<file path="config.mk">
export PLATFORM = asap7
export DESIGN_NAME = store_buffer
export DESIGN_NICKNAME = d
export VERILOG_FILES = /design/src/rtl/riscv_mem_pkg.sv /design/src/rtl/store_buffer_match.sv /design/src/rtl/store_buffer.sv
export SDC_FILE = /design/constraint.sdc
export NUM_CORES = 1
export LEC_CHECK = 0
export ABC_AREA = 0
export BUFFER_PORTS_ARGS = -buffer_cell BUFx3_ASAP7_75t_R
export CAP_MARGIN = 20
export CORE_AREA = 1.5 1.5 22.4 22.6
export CORNER = WC
export DETAILED_ROUTE_END_ITERATION = 10
export DIE_AREA = 0 0 23.9 24.1
export PLACE_DENSITY = 0.89
export SLEW_MARGIN = 20
export SYNTH_ARGS = -nofsm -noshare
export SYNTH_HDL_FRONTEND = slang
export SYNTH_SLANG_ARGS = --single-unit
</file>
<file path="constraint.sdc">
# times in ps, capacitances in fF
create_clock -name clk -period 1180 [get_ports clk]
set_input_delay 59 -clock clk [delete_from_list [all_inputs] [get_ports clk]]
set_output_delay 59 -clock clk [all_outputs]
set_load 1 [all_outputs]
</file>
<file path="src/rtl/riscv_mem_pkg.sv">
// Shared memory-subsystem constants and the store-buffer entry type.
// Consumed by store_buffer and store_buffer_match.
package riscv_mem_pkg;

   localparam int SB_DEPTH    = 4;
   localparam int WORD_OFFSET = 2;
   localparam int XLEN        = 32;

   typedef struct packed {
      logic [XLEN-1:0] addr;
      logic [XLEN-1:0] data;
   } sb_entry_t;

endpackage

</file>
<file path="src/rtl/store_buffer_match.sv">
// Word-granular load-address comparator across the valid store-buffer entries.
// With STORE_BUFFER_FWD_EN defined it also selects the youngest matching entry.
module store_buffer_match
   import riscv_mem_pkg::*;
#(
   parameter int DEPTH = SB_DEPTH,
   parameter int AW    = 32,
   parameter int PW    = $clog2(DEPTH)
) (
   input  logic [AW-1:0] entryAddr_i [DEPTH],
   input  logic [PW-1:0] rdPtr_i,
   input  logic [PW:0]   count_i,
   input  logic [AW-1:0] loadAddr_i,
`ifdef STORE_BUFFER_FWD_EN
   output logic [PW-1:0] hitIdx_o,
`endif
   output logic          hit_o
);

   logic [DEPTH-1:0] matchVec;

   // Walk entries by age from the head so only occupied slots can match.
   always_comb begin
      logic [PW-1:0] idx;
      idx      = '0;
      matchVec = '0;
      for (int k = 0; k < DEPTH; k++) begin
         idx = rdPtr_i + PW'(k);
         if ((PW+1)'(k) < count_i)
            matchVec[idx] = (entryAddr_i[idx][AW-1:WORD_OFFSET] == loadAddr_i[AW-1:WORD_OFFSET]);
      end
   end

   assign hit_o = |matchVec;

`ifdef STORE_BUFFER_FWD_EN
   // Later ages overwrite earlier ones, leaving the youngest match.
   always_comb begin
      logic [PW-1:0] idx;
      idx      = '0;
      hitIdx_o = '0;
      for (int k = 0; k < DEPTH; k++) begin
         idx = rdPtr_i + PW'(k);
         if (matchVec[idx])
            hitIdx_o = idx;
      end
   end
`endif

endmodule

</file>
<file path="src/rtl/store_buffer.sv">
// FIFO store buffer between CPU and memory write port, with load-hazard handling.
// Define STORE_BUFFER_FWD_EN to forward pending store data instead of stalling loads.
module store_buffer
   import riscv_mem_pkg::*;
#(
   parameter int DEPTH = SB_DEPTH,
   parameter int AW    = 32,
   parameter int DW    = 32
) (
   input  logic          clk,
   input  logic          reset,
   input  logic          MemWrite,
   input  logic          MemRead,
   input  logic [AW-1:0] Mem_WrAddr,
   input  logic [DW-1:0] Mem_WrData,
   output logic [DW-1:0] ReadData,
   output logic          Stall,
   output logic          bus_wr_valid,
   input  logic          bus_wr_ready,
   output logic [AW-1:0] bus_wr_addr,
   output logic [DW-1:0] bus_wr_data,
   output logic [AW-1:0] bus_rd_addr,
   input  logic [DW-1:0] bus_rd_data
);

   localparam int PW = $clog2(DEPTH);

   logic [AW-1:0] addr_q [DEPTH];
   logic [DW-1:0] data_q [DEPTH];
   logic [PW-1:0] wrPtr_q, wrPtr_d, rdPtr_q, rdPtr_d;
   logic [PW:0]   count_q, count_d;
   logic          full, hit, push, pop;
`ifdef STORE_BUFFER_FWD_EN
   logic [PW-1:0] hitIdx;
`endif

   store_buffer_match #(.DEPTH(DEPTH), .AW(AW), .PW(PW)) u_match (
      .entryAddr_i (addr_q),
      .rdPtr_i     (rdPtr_q),
      .count_i     (count_q),
      .loadAddr_i  (Mem_WrAddr),
`ifdef STORE_BUFFER_FWD_EN
      .hitIdx_o    (hitIdx),
`endif
      .hit_o       (hit)
   );

   assign full         = (count_q == (PW+1)'(DEPTH));
   assign bus_wr_valid = !reset && (count_q != '0);
   assign bus_wr_addr  = addr_q[rdPtr_q];
   assign bus_wr_data  = data_q[rdPtr_q];
   assign bus_rd_addr  = Mem_WrAddr;

   // Reset masks stall and forwarding so the CPU sees plain memory while clearing.
   always_comb begin
      Stall    = 1'b0;
      ReadData = bus_rd_data;
      if (!reset) begin
         if (MemWrite && full)
            Stall = 1'b1;
`ifdef STORE_BUFFER_FWD_EN
         if (MemRead && hit)
            ReadData = data_q[hitIdx];
`else
         if (MemRead && hit)
            Stall = 1'b1;
`endif
      end
   end

   assign push = MemWrite && !Stall && !reset;
   assign pop  = bus_wr_valid && bus_wr_ready;

   always_comb begin
      wrPtr_d = wrPtr_q + PW'(push);
      rdPtr_d = rdPtr_q + PW'(pop);
      count_d = count_q + (PW+1)'(push) - (PW+1)'(pop);
   end

   always_ff @(posedge clk) begin
      if (reset) begin
         wrPtr_q <= '0;
         rdPtr_q <= '0;
         count_q <= '0;
      end else begin
         wrPtr_q <= wrPtr_d;
         rdPtr_q <= rdPtr_d;
         count_q <= count_d;
      end
   end

   // Entry storage needs no reset; occupancy is tracked by the pointers.
   always_ff @(posedge clk) begin
      if (push) begin
         addr_q[wrPtr_q] <= Mem_WrAddr;
         data_q[wrPtr_q] <= Mem_WrData;
      end
   end

endmodule
</file>
==> results of run 1 <==
[state kept, by name, indices dropped and copies added (netlist names)]
name / flops
addr_q: 128
count_q: 3
data_q: 128
rdPtr_q: 2
wrPtr_q: 2
[critical path: cells and delay by family, from the launching register on]
kind / cells / cell delay, ps
buffers and inverters: 4 / 209
AND/OR/NAND/NOR: 4 / 236
XOR/XNOR: 1 / 42
AO/OA/AOI/OAI: 6 / 261
flip-flops: 1 / 135
[cell type report]
class | instances | area [µm²]
fillers | 2029 | 153
multi-input cells | 1491 | 148
flip-flops and latches | 263 | 76.7
repair buffers | 338 | 29.8
inverters | 268 | 11.8
clock buffers | 61 | 9.17
well taps | 154 | 4.49
clock inverters | 2 | 0.423
[synth_stat cells, drive strengths merged]
cell type    n  area (µm²)
AO21       436        38.5
AND3       286        25.0
INV        268        11.7
BUF        264        20.4
DFFHQN     263        76.7
NAND2      144        12.8
AND2        97        8.49
OA211       79        9.21
NOR2        74        6.47
XNOR2       74        11.9
OA21        56        5.72
XOR2        41        6.58
AOI21       38        4.43
OR3         30        2.62
OR2         29        2.54
OR4         22        2.25
OAI21       20        2.33
OR5         12        1.40
AO221       11        1.60
AND4         6       0.612
AO32         6       0.700
NOR3         6       0.962
AO211        4       0.933
AO22         4       0.525
OA22         4       0.583
AOI211       3       0.525
AOI221       2       0.408
OAI22        2       0.292
AO31         1       0.233
AOI22        1       0.146
FA           1       0.204
NAND3        1       0.160
OA31         1       0.219
[kinds of logic (layout without fill, tap and decap cells)]
kind of cell / count (synthesis) / count (layout) / share of synthesized area (%)
AO/OA/AOI/OAI: 668 / 668 / 25.8
adder cells (fa/ha/maj): 1 / 1 / 0.0794
AND/OR/NAND/NOR: 707 / 707 / 24.6
XOR/XNOR: 115 / 115 / 7.18
buffers and inverters: 532 / 669 / 12.5
flip-flops: 263 / 263 / 29.8
[worst max-delay path by stage]
| stage | startpoint | end | cells after the start |
|---|---|---|---|
| finish | rdPtr_q[0] | Stall | 15 |
| global route | rdPtr_q[0] | Stall | 15 |
| CTS | rdPtr_q[0] | Stall | 15 |
| detailed placement | rdPtr_q[0] | data_q[3][2] | 15 |
| global placement | rdPtr_q[0] | addr_q[84] | 15 |
| floorplan | rdPtr_q[0] | count_q[2] | 19 |
[layer usage]
| layer | GRT usage, % | wire length [µm] |
|---|---|---|
| M4 | 4.07 | 1040 |
| M2 | 29.3 | 2020 |
| M3 | 26.1 | 3090 |
| M5 | 3.11 | 251 |
| M7 | 0 | 0 |
| M6 | 0.0963 | 12 |
[what timing repair did]
action | in CTS | in global routing
hold buffers | 106 | 13
setup endpoints to repair | 1 | 1
cloned | 0 | 0
hold endpoints to repair | 234 | 26
resized for setup | 8 | 9
setup buffers | 2 | 0
[per-stage QoR]
stage | power, mW | cells | setup WS [ps] | hold slack, ps
2_1_floorplan | 0.938 | 2286 | 274 | 78.3
3_3_place_gp | 1.04 | 2389 | 120 | 80.7
3_5_place_dp | 1.05 | 2389 | 95.7 | 82.4
4_1_cts | 1.24 | 2560 | 18.8 | 0.128
5_1_grt | 1.29 | 2577 | 5.57 | 0.777
6_report | 1.26 | 2577 | 12.2 | 8.15
[power by group]
group          internal, mW  switching, mW  total (mW)
sequential            0.362         0.0560       0.419
clock                 0.114         0.0794       0.193
combinational         0.349          0.292       0.643
total                 0.825          0.427        1.26
==> flow_summary_export.csv, run 1 <==
group,metric,value,unit
setup_path,timing.rr.end,"addr_q[84]",
floorplan,ios,231,
sta,finalSetupViolations,0,
setup_path,reg2reg_depth,15,
floorplan,initial_core_util,59.3,%
power_and_ir_drop,peakVddDrop,1.54,mV
clock_tree,cts_tree,"built",
worst_hold_path,hold_depth,4,
setup_path,reg2reg_slack,100,ps
synthesis,syn-cell-area,257,µm²
sta,worst_pin_slew,255,ps
placed_design,hpwlAfterDp,4310,µm
synthesis,syn_inst,2286,
setup_path,endpoint_kind,"output port",
routing,via_per_inst,8.09,
synthesis,yosysSeqAreaShare,29.8,%
status,outcome,"finished, final reports clean",
synthesis,synth_cell_types,40,
final_layout,n_antenna_cell,0,
sta,fmaxAchievable,0.856,GHz
clock_tree,cts_max_path_buffers,3,
global_route,grt_pass1_vias,18500,
final_layout,syn_to_final_growth,9.21,%
setup_path,crit_chain,"BUFx12f -> BUFx6f -> NAND2x1 -> OA211x2 -> AO21x1 -> XOR2x2 -> OR4x1 -> OR5x1 -> OR5x1 -> OA211x2 -> OA22x2 -> AO31x2 -> BUFx12f -> AOI21x1 -> BUFx3",
synthesis,ys_warn_count,1,
sta,finalCriticalPeriod,1168,ps
final_layout,layout_commonest_cell,"AO21x1",
routing,antenna_left,0,
global_route,grt_overflow,0,
routing,drtPass1Iterations,4,
clock_tree,clock_sinks,263,
setup_path,start_kind,"flop",
sta,rsz0062_at_grt,"no",
clock_tree,cts_max_level,2,
clock_tree,root_buffer,"BUFx4",
setup_path,worst-setup-path-type,"flop to output port",
floorplan,die_area,576,µm²
synthesis,ys_ff_latch,263,
clock_tree,numCtsBuffers,35,
setup_path,cpPeakStageDelay,135,ps
sta,maxSlewViolCount,0,
floorplan,num_rows,77,
worst_hold_path,hold_class,"input port to flop",
global_route,grt_usage,12.9,%
worst_hold_path,hold_path_end,"addr_q[111]",
sta,slew-limit-headroom,20.4,%
synthesis,syn_nets,2388,
run,max_cap_violations,0,
routing,dr.first_iter.drc_count,548,
final_layout,finish.net_count,2499,
routing,vias,20900,
setup_path,slowest_stage,"DFFHQNx3",
global_route,grt_max_degree,92,
global_route,grt_pass1_wl,9680,µm
sta,finalCritPeriodShare,99.0,%
synthesis,syn_avg_cell_area,0.112,µm²
clock_tree,clkTransAtPathRegs,23,ps
setup_path,timing.rr.start,"rdPtr_q[0]",
final_layout,fin_util,64.8,%
setup_path,crit_fanout,75,
placed_design,place_congestion,0.623,
worst_hold_path,min_from,"Mem_WrAddr[15]",
routing,routed_wl,6410,µm
final_layout,drive_gt1_share,33.7,%
power_and_ir_drop,leakagePower,3550,nW
placed_design,numPortBuffers,166,
sta,hold_viol_final,0,
clock_tree,clock_latency,149,ps
floorplan,fp.dieW,23.9,µm
final_layout,fin_area,281,µm²
sta,finClkSkew,12.1,ps
setup_path,arrival,1109,ps
power_and_ir_drop,power_density,4470,nW/µm²
sta,tns,0,ps
setup_path,required,1121,ps
final_layout,final_cell_mix,"AO21x1, AND3x1, INVx1",
floorplan,coreArea,433,µm²
routing,wl_per_cell,2.49,µm
placed_design,place_area,261,µm²
routing,drc,0,
floorplan,die_h,24.1,µm
Note: power is estimated with default switching activity, not from simulation.
==> inputs of run 2 (changes only) <==
--- a/config.mk
+++ b/config.mk
@@ -6,12 +6,12 @@
 export NUM_CORES = 1
 export LEC_CHECK = 0
-export ABC_AREA = 0
+export ABC_AREA = 1
 export BUFFER_PORTS_ARGS = -buffer_cell BUFx3_ASAP7_75t_R
 export CAP_MARGIN = 20
-export CORE_AREA = 1.5 1.5 22.4 22.6
+export CORE_AREA = 1.5 1.5 25.1 25.3
 export CORNER = WC
 export DETAILED_ROUTE_END_ITERATION = 10
-export DIE_AREA = 0 0 23.9 24.1
-export PLACE_DENSITY = 0.89
+export DIE_AREA = 0 0 26.6 26.8
+export PLACE_DENSITY = 0.9
 export SLEW_MARGIN = 20
 export SYNTH_ARGS = -nofsm -noshare
==> constraint.sdc (replaced) <==
# times in ps, capacitances in fF
create_clock -name clk -period 1180 [get_ports clk]
set_input_delay 177 -clock clk [delete_from_list [all_inputs] [get_ports clk]]
set_output_delay 177 -clock clk [all_outputs]
set_load 1 [all_outputs]
==> run 2 against run 1 <==
Compared with the run above:
- sequential share of layout area decreased by 5.5 points
- sequential cell count unchanged
- worst hold slack improved by 68 ps
==> flow_summary_export.csv, run 2 <==
group,metric,value,unit
status,outcome,"finished, final reports clean",
routing,drc,0,
routing,dr.first_iter.drc_count,525,
clock_tree,clock_latency,128,ps
setup_path,crit_chain,"BUFx2 -> BUFx10 -> AND2x4 -> NOR2x1 -> NAND2x1 -> AOI21x1 -> NOR2x1 -> NAND2x1 -> NOR2x1 -> NAND2x1 -> NOR2x1 -> NAND2x1 -> NOR3x1 -> NOR2x1 -> NAND2x1 -> NOR2x1 -> NAND2x1 -> AOI21x1 -> NOR2x1 -> BUFx3",
setup_path,cp.depth,20,
run,max_cap_violations,0,
sta,finalCritPeriodShare,98.7,%
setup_path,critical-path-top-delay-family,"simple AND/OR/NAND/NOR gates",
global_route,grt_pass1_vias,23600,
setup_path,slowest_stage,"DFFHQNx3",
worst_hold_path,hold_class,"input port to flop",
setup_path,crit_top_cell,"NOR2x1",
synthesis,synth_top_area_cell,"OAI21x1",
sta,maxSlewViolCount,0,
floorplan,die_area,713,µm²
clock_tree,cts_tree,"built",
synthesis,async_flop_share,0,%
synthesis,synth_area_leaders,"OAI21x1, DFFHQNx1, NAND2x1, AOI21x1, NOR2x1",
synthesis,yosysTopAreaCellShare,25.5,%
setup_path,worst-setup-path-type,"flop to output port",
placed_design,pre_cts_ws,130,ps
power_and_ir_drop,power_density,3710,nW/µm²
setup_path,crit_fanout,50,
synthesis,syn_nets,3109,
setup_path,required,1003,ps
power_and_ir_drop,leakagePower,4160,nW
global_route,grt_pass1_wl,12100,µm
sta,hold_viol_final,0,
floorplan,num_rows,87,
floorplan,coreArea,553,µm²
final_layout,final_cell_mix,"OAI21x1, NAND2x1, INVx1",
routing,drtPass1Iterations,5,
routing,routed_wl,7980,µm
sta,finalCriticalPeriod,1164,ps
sta,tns,0,ps
routing,vias,25900,
floorplan,fp.dieW,26.6,µm
final_layout,reg_top3,"addr_q: 128 flops, data_q: 128 flops, count_q: 3 flops",
clock_tree,numCtsBuffers,17,
synthesis,yosysSeqAreaShare,22.8,%
synthesis,syn_inst,3007,
setup_path,cpPeakStageDelay,145,ps
final_layout,drive_gt1_share,12.1,%
worst_hold_path,hold_depth,2,
clock_tree,clkTransAtPathRegs,26,ps
setup_path,start_kind,"flop",
final_layout,finish.net_count,3095,
final_layout,fin_area,352,µm²
floorplan,die_h,26.8,µm
setup_path,reg2reg_depth,22,
power_and_ir_drop,peakVddDrop,1.43,mV
routing,via_per_inst,8.17,
setup_path,timing.rr.start,"rdPtr_q[0]",
floorplan,initial_core_util,60.9,%
clock_tree,root_buffer,"BUFx8",
setup_path,startpoint,"rdPtr_q[0]",
sta,whs,76.4,ps
global_route,grt_usage,12.8,%
sta,slew-limit-headroom,26.3,%
placed_design,numPortBuffers,166,
setup_path,cp_num_buf_inv,3,
synthesis,syn-cell-area,337,µm²
final_layout,n_antenna_cell,0,
final_layout,syn_to_final_growth,4.39,%
final_layout,layout_commonest_cell,"OAI21x1",
setup_path,arrival,987,ps
sta,setup_ws,15.6,ps
synthesis,syn_avg_cell_area,0.112,µm²
clock_tree,hold_buffers,0,
clock_tree,clock_sinks,263,
synthesis,ys_ff_latch,263,
sta,finalSetupViolations,0,
clock_tree,cts_max_level,1,
synthesis,synth_commonest_cells,"OAI21x1, NAND2x1, INVx1",
global_route,grt_overflow,0,
sta,worst_pin_slew,236,ps
worst_hold_path,min_from,"reset",
synthesis,yosys.cell_count.top_type,"OAI21x1",
clock_tree,cts_max_path_buffers,3,
synthesis,ys_warn_count,1,
routing,wl_per_cell,2.51,µm
placed_design,place_congestion,0.618,
synthesis,synth_ff_type,"DFFHQNx1",
routing,antenna_left,0,
sta,finClkSkew,14.9,ps
global_route,grt_max_degree,84,
floorplan,ios,231,
placed_design,hpwlAfterDp,5720,µm
setup_path,endpoint_kind,"output port",
synthesis,synth_cell_types,32,
sta,fmaxAchievable,0.859,GHz
power_and_ir_drop,p_total,1.31,mW
placed_design,place_area,337,µm²
-- run 2: final timing paths --
| check | to | slack [ps] |
|---|---|---|
| max reg2reg | addr_q[65] | 96 |
| min | wrPtr_q[1] | 76 |
| max | Stall | 16 |
| min reg2reg | data_q[0][18] | 89 |
-- run 2: worst register-to-register path: stages (launching register included) --
cell and delay [ps]:
DFFHQNx3 145, BUFx2 64, BUFx10 56, NOR2x1 92, NOR2x1 36, NAND2x1 24
AOI21x1 20, NOR2x1 37, NAND2x1 28, NOR2x1 28, NAND2x1 20, NOR2x1 18
NAND2x1 29, NOR3x1 28, NOR2x1 24, NAND2x1 34, NOR3x1 33, OAI21x1 53
NOR2x1 43, NAND2x1 48, BUFx6f 99, OAI21x1 72, OAI21x1 18
-- run 2: through the flow --
step,cells,utilization (%)
final,3176,63.6
after floorplan,3007,-
after detailed placement,3123,61.0
after global placement,3123,61.0
after global routing,3176,63.6
after CTS,3151,62.4
-- run 2: final cells by class --
| class | instances | area, µm² |
|---|---|---|
| sequential | 263 | 76.8 |
| clock buffer | 20 | 5.96 |
| clock inverter | 8 | 1.87 |
| timing repair buffer | 238 | 25.5 |
| multi-input combinational | 2116 | 220 |
| fill | 2518 | 201 |
| tap | 174 | 5.07 |
| inverter | 357 | 16.1 |
-- run 2: cell families (layout without fill, tap and decap cells) --
| logic type | Yosys count | in the layout | synth area share [%] |
|---|---|---|---|
| compound gates | 1062 | 1062 | 37.1 |
| simple gates | 1039 | 1039 | 27.5 |
| buf+inv | 629 | 623 | 11.9 |
| flops | 263 | 263 | 22.8 |
| xor+xnor | 13 | 14 | 0.619 |
| fa+ha+maj | 1 | 1 | 0.0606 |
-- run 2: routing by layer --
metal  vias to the layer above  routed length (µm)  global-route usage (%)
M1                        9700                   -                       -
M7                           -                   0                   0.139
M5                          16                 213                    2.25
M2                       14000                2460                    28.5
M4                         224                1190                    2.95
M3                        2022                4120                    27.8
M6                           0                   3                   0.113
-- run 2: where the power goes --
group | switching [mW] | internal, mW
logic | 0.462 | 0.286
registers | 0.0420 | 0.337
clock network | 0.0845 | 0.0893
total | 0.588 | 0.713
-- run 2: what timing repair did --
item                                    4_1_cts  5_1_grt
hold endpoints to repair                      0        0
endpoints found under the setup margin        0        1
setup buffers                                 0        9
gates resized for setup                       0       20
==> inputs of run 3 (changes only) <==
CORE_AREA = 1.5 1.5 22.7 28.1   (was 1.5 1.5 25.1 25.3)
DIE_AREA = 0 0 24.2 29.6   (was 0 0 26.6 26.8)
PLACE_DENSITY = 0.89   (was 0.9)
==> run 3 against run 2 <==
Compared with the run above:
- worst setup slack improved by 12 ps
- via count is 1.9% lower
- combinational power is 1% lower
- register-to-register slack got worse by 3 ps
- fmax rose by 1.1%
- sequential power is essentially flat
- die area grew 0.48%
- critical endpoint unchanged
- critical path depth is the same
- clock skew decreased by 1.0 ps
- worst hold slack lost 2.3 ps
==> flow_summary_export.csv, run 3 (synthesized netlist as in run 2, its figures left out) <==
group,metric,value,unit
clock_tree,cts_tree,"built",
setup_path,arrival,975,ps
floorplan,fp.dieW,24.2,µm
sta,worst_pin_slew,259,ps
routing,via_per_inst,7.99,
floorplan,coreArea,560,µm²
power_and_ir_drop,p_total,1.29,mW
routing,drc,0,
clock_tree,clkTransAtPathRegs,25,ps
routing,wl_m4,1030,µm
final_layout,n_antenna_cell,0,
run,max_cap_violations,0,
status,outcome,"finished, final reports clean",
setup_path,worst-setup-path-type,"flop to output port",
sta,fmaxAchievable,0.868,GHz
floorplan,ios,231,
routing,drtPass1Iterations,4,
worst_hold_path,hold_class,"input port to flop",
clock_tree,cts_max_level,1,
clock_tree,cts_max_path_buffers,3,
setup_path,required,1003,ps
sta,finalCriticalPeriod,1152,ps
power_and_ir_drop,power_density,3700,nW/µm²
clock_tree,clock_sinks,263,
final_layout,layout_commonest_cell,"OAI21x1",
global_route,grt_usage,12.8,%
sta,slew-limit-headroom,19.0,%
routing,wl_m3,4190,µm
final_layout,final_cell_mix,"OAI21x1, NAND2x1, INVx1",
floorplan,die_area,716,µm²
sta,finalSetupViolations,0,
final_layout,drive_gt1_share,11.7,%
floorplan,num_rows,98,
sta,finClkSkew,13.8,ps
final_layout,syn_to_final_growth,3.34,%
setup_path,endpoint_kind,"output port",
clock_tree,numCtsBuffers,17,
sta,tns,0,ps
placed_design,hpwlAfterDp,5580,µm
global_route,grt_pass1_wl,12100,µm
final_layout,reg_top3,"addr_q: 128 flops, data_q: 128 flops, count_q: 3 flops",
power_and_ir_drop,peakVddDrop,1.73,mV
routing,dr.first_iter.drc_count,384,
placed_design,place_congestion,0.607,
routing,m2_length,2260,µm
final_layout,fill_cells,2619,
sta,maxSlewViolCount,0,
global_route,grt_pass1_vias,23800,
routing,vias,25400,
placed_design,numPortBuffers,166,
routing,wl_per_cell,2.44,µm
global_route,grt_max_degree,92,
global_route,grt_overflow,0,
power_and_ir_drop,leakagePower,4020,nW
routing,routed_wl,7780,µm
routing,antenna_left,0,
floorplan,initial_core_util,60.1,%
clock_tree,clock_latency,130,ps
clock_tree,root_buffer,"BUFx8",
setup_path,crit_fanout,57,
setup_path,start_kind,"flop",
sta,rsz0062_at_grt,"no",
sta,hold_viol_final,0,
final_layout,finish.net_count,3078,
sta,finalCritPeriodShare,97.6,%
floorplan,die_h,29.6,µm
## run 3: changes by cell type in the layout (fill, tap and decap cells not counted), sizes merged
cell  delta
BUF     -18
INV      +4
XOR2     -1
## run 3: cell type report
type / count / area (µm²) / area share, %
Multi-Input combinational cell: 2115 / 220 / 63.2
Clock inverter: 12 / 2.48 / 0.712
Tap cell: 196 / 5.72 / 1.64
Timing Repair Buffer: 222 / 22.0 / 6.33
Clock buffer: 18 / 5.09 / 1.46
Inverter: 357 / 15.9 / 4.56
Sequential cell: 263 / 76.8 / 22.1
## run 3: power by group
group	total, mW	switching, mW	internal, mW
registers	0.380	0.0418	0.337
logic	0.742	0.457	0.282
clock network	0.164	0.0863	0.0780
## run 3: path summary, 6_finish.rpt
check           startpoint            end  slack, ps  depth (start not counted)
min reg2reg  data_q[2][15]  data_q[2][15]         88                          3
max             rdPtr_q[0]          Stall         28                         20
max reg2reg     rdPtr_q[0]  data_q[1][21]         94                         21
min                  reset     wrPtr_q[1]         74                          2
## run 3: layer usage
metal / up-vias / global-route usage, % / share of wire, %
M3: 1806 / 29.1 / 54
M6: 2 / 0.102 / 0.090
M2: 13700 / 26.4 / 29
M4: 245 / 2.82 / 13
M7: - / 0 / 0
M5: 20 / 3.05 / 3.8
M1: 9667 / - / -
## run 3: critical path: stages, from the launching register on
cell and delay (ps):
DFFHQNx3 149, INVx11 62, BUFx6f 75, NAND2x1 30
NAND2x1 31, NOR2x1 27, OAI21x1 30, NAND2x1 32
NAND2x1 26, NOR2x1 22, NAND2x1 21, NOR2x1 21
NAND2x1 40, NOR3x1 33, NOR2x1 22, NAND2x1 24
NOR2x1 23, NAND2x1 17, AOI21x1 43, NOR2x1 37
BUFx3 36
## run 3: metrics by stage
stage	std cells	area [µm²]	hold slack (ps)	worst slack [ps]	utilization, %
2_1_floorplan	3007	337	86.7	334	-
3_3_place_gp	3136	337	87.8	146	60.2
3_5_place_dp	3136	337	88.5	128	60.2
4_1_cts	3166	345	72.2	1.03	61.6
5_1_grt	3183	348	70.9	0.532	62.1
6_report	3183	348	74.1	27.9	62.1
## run 3: repair_timing
action / CTS / global route
setup endpoints to repair: 1 / 1
setup buffers: 0 / 11
hold buffers: 0 / 0
resized for setup: 1 / 13
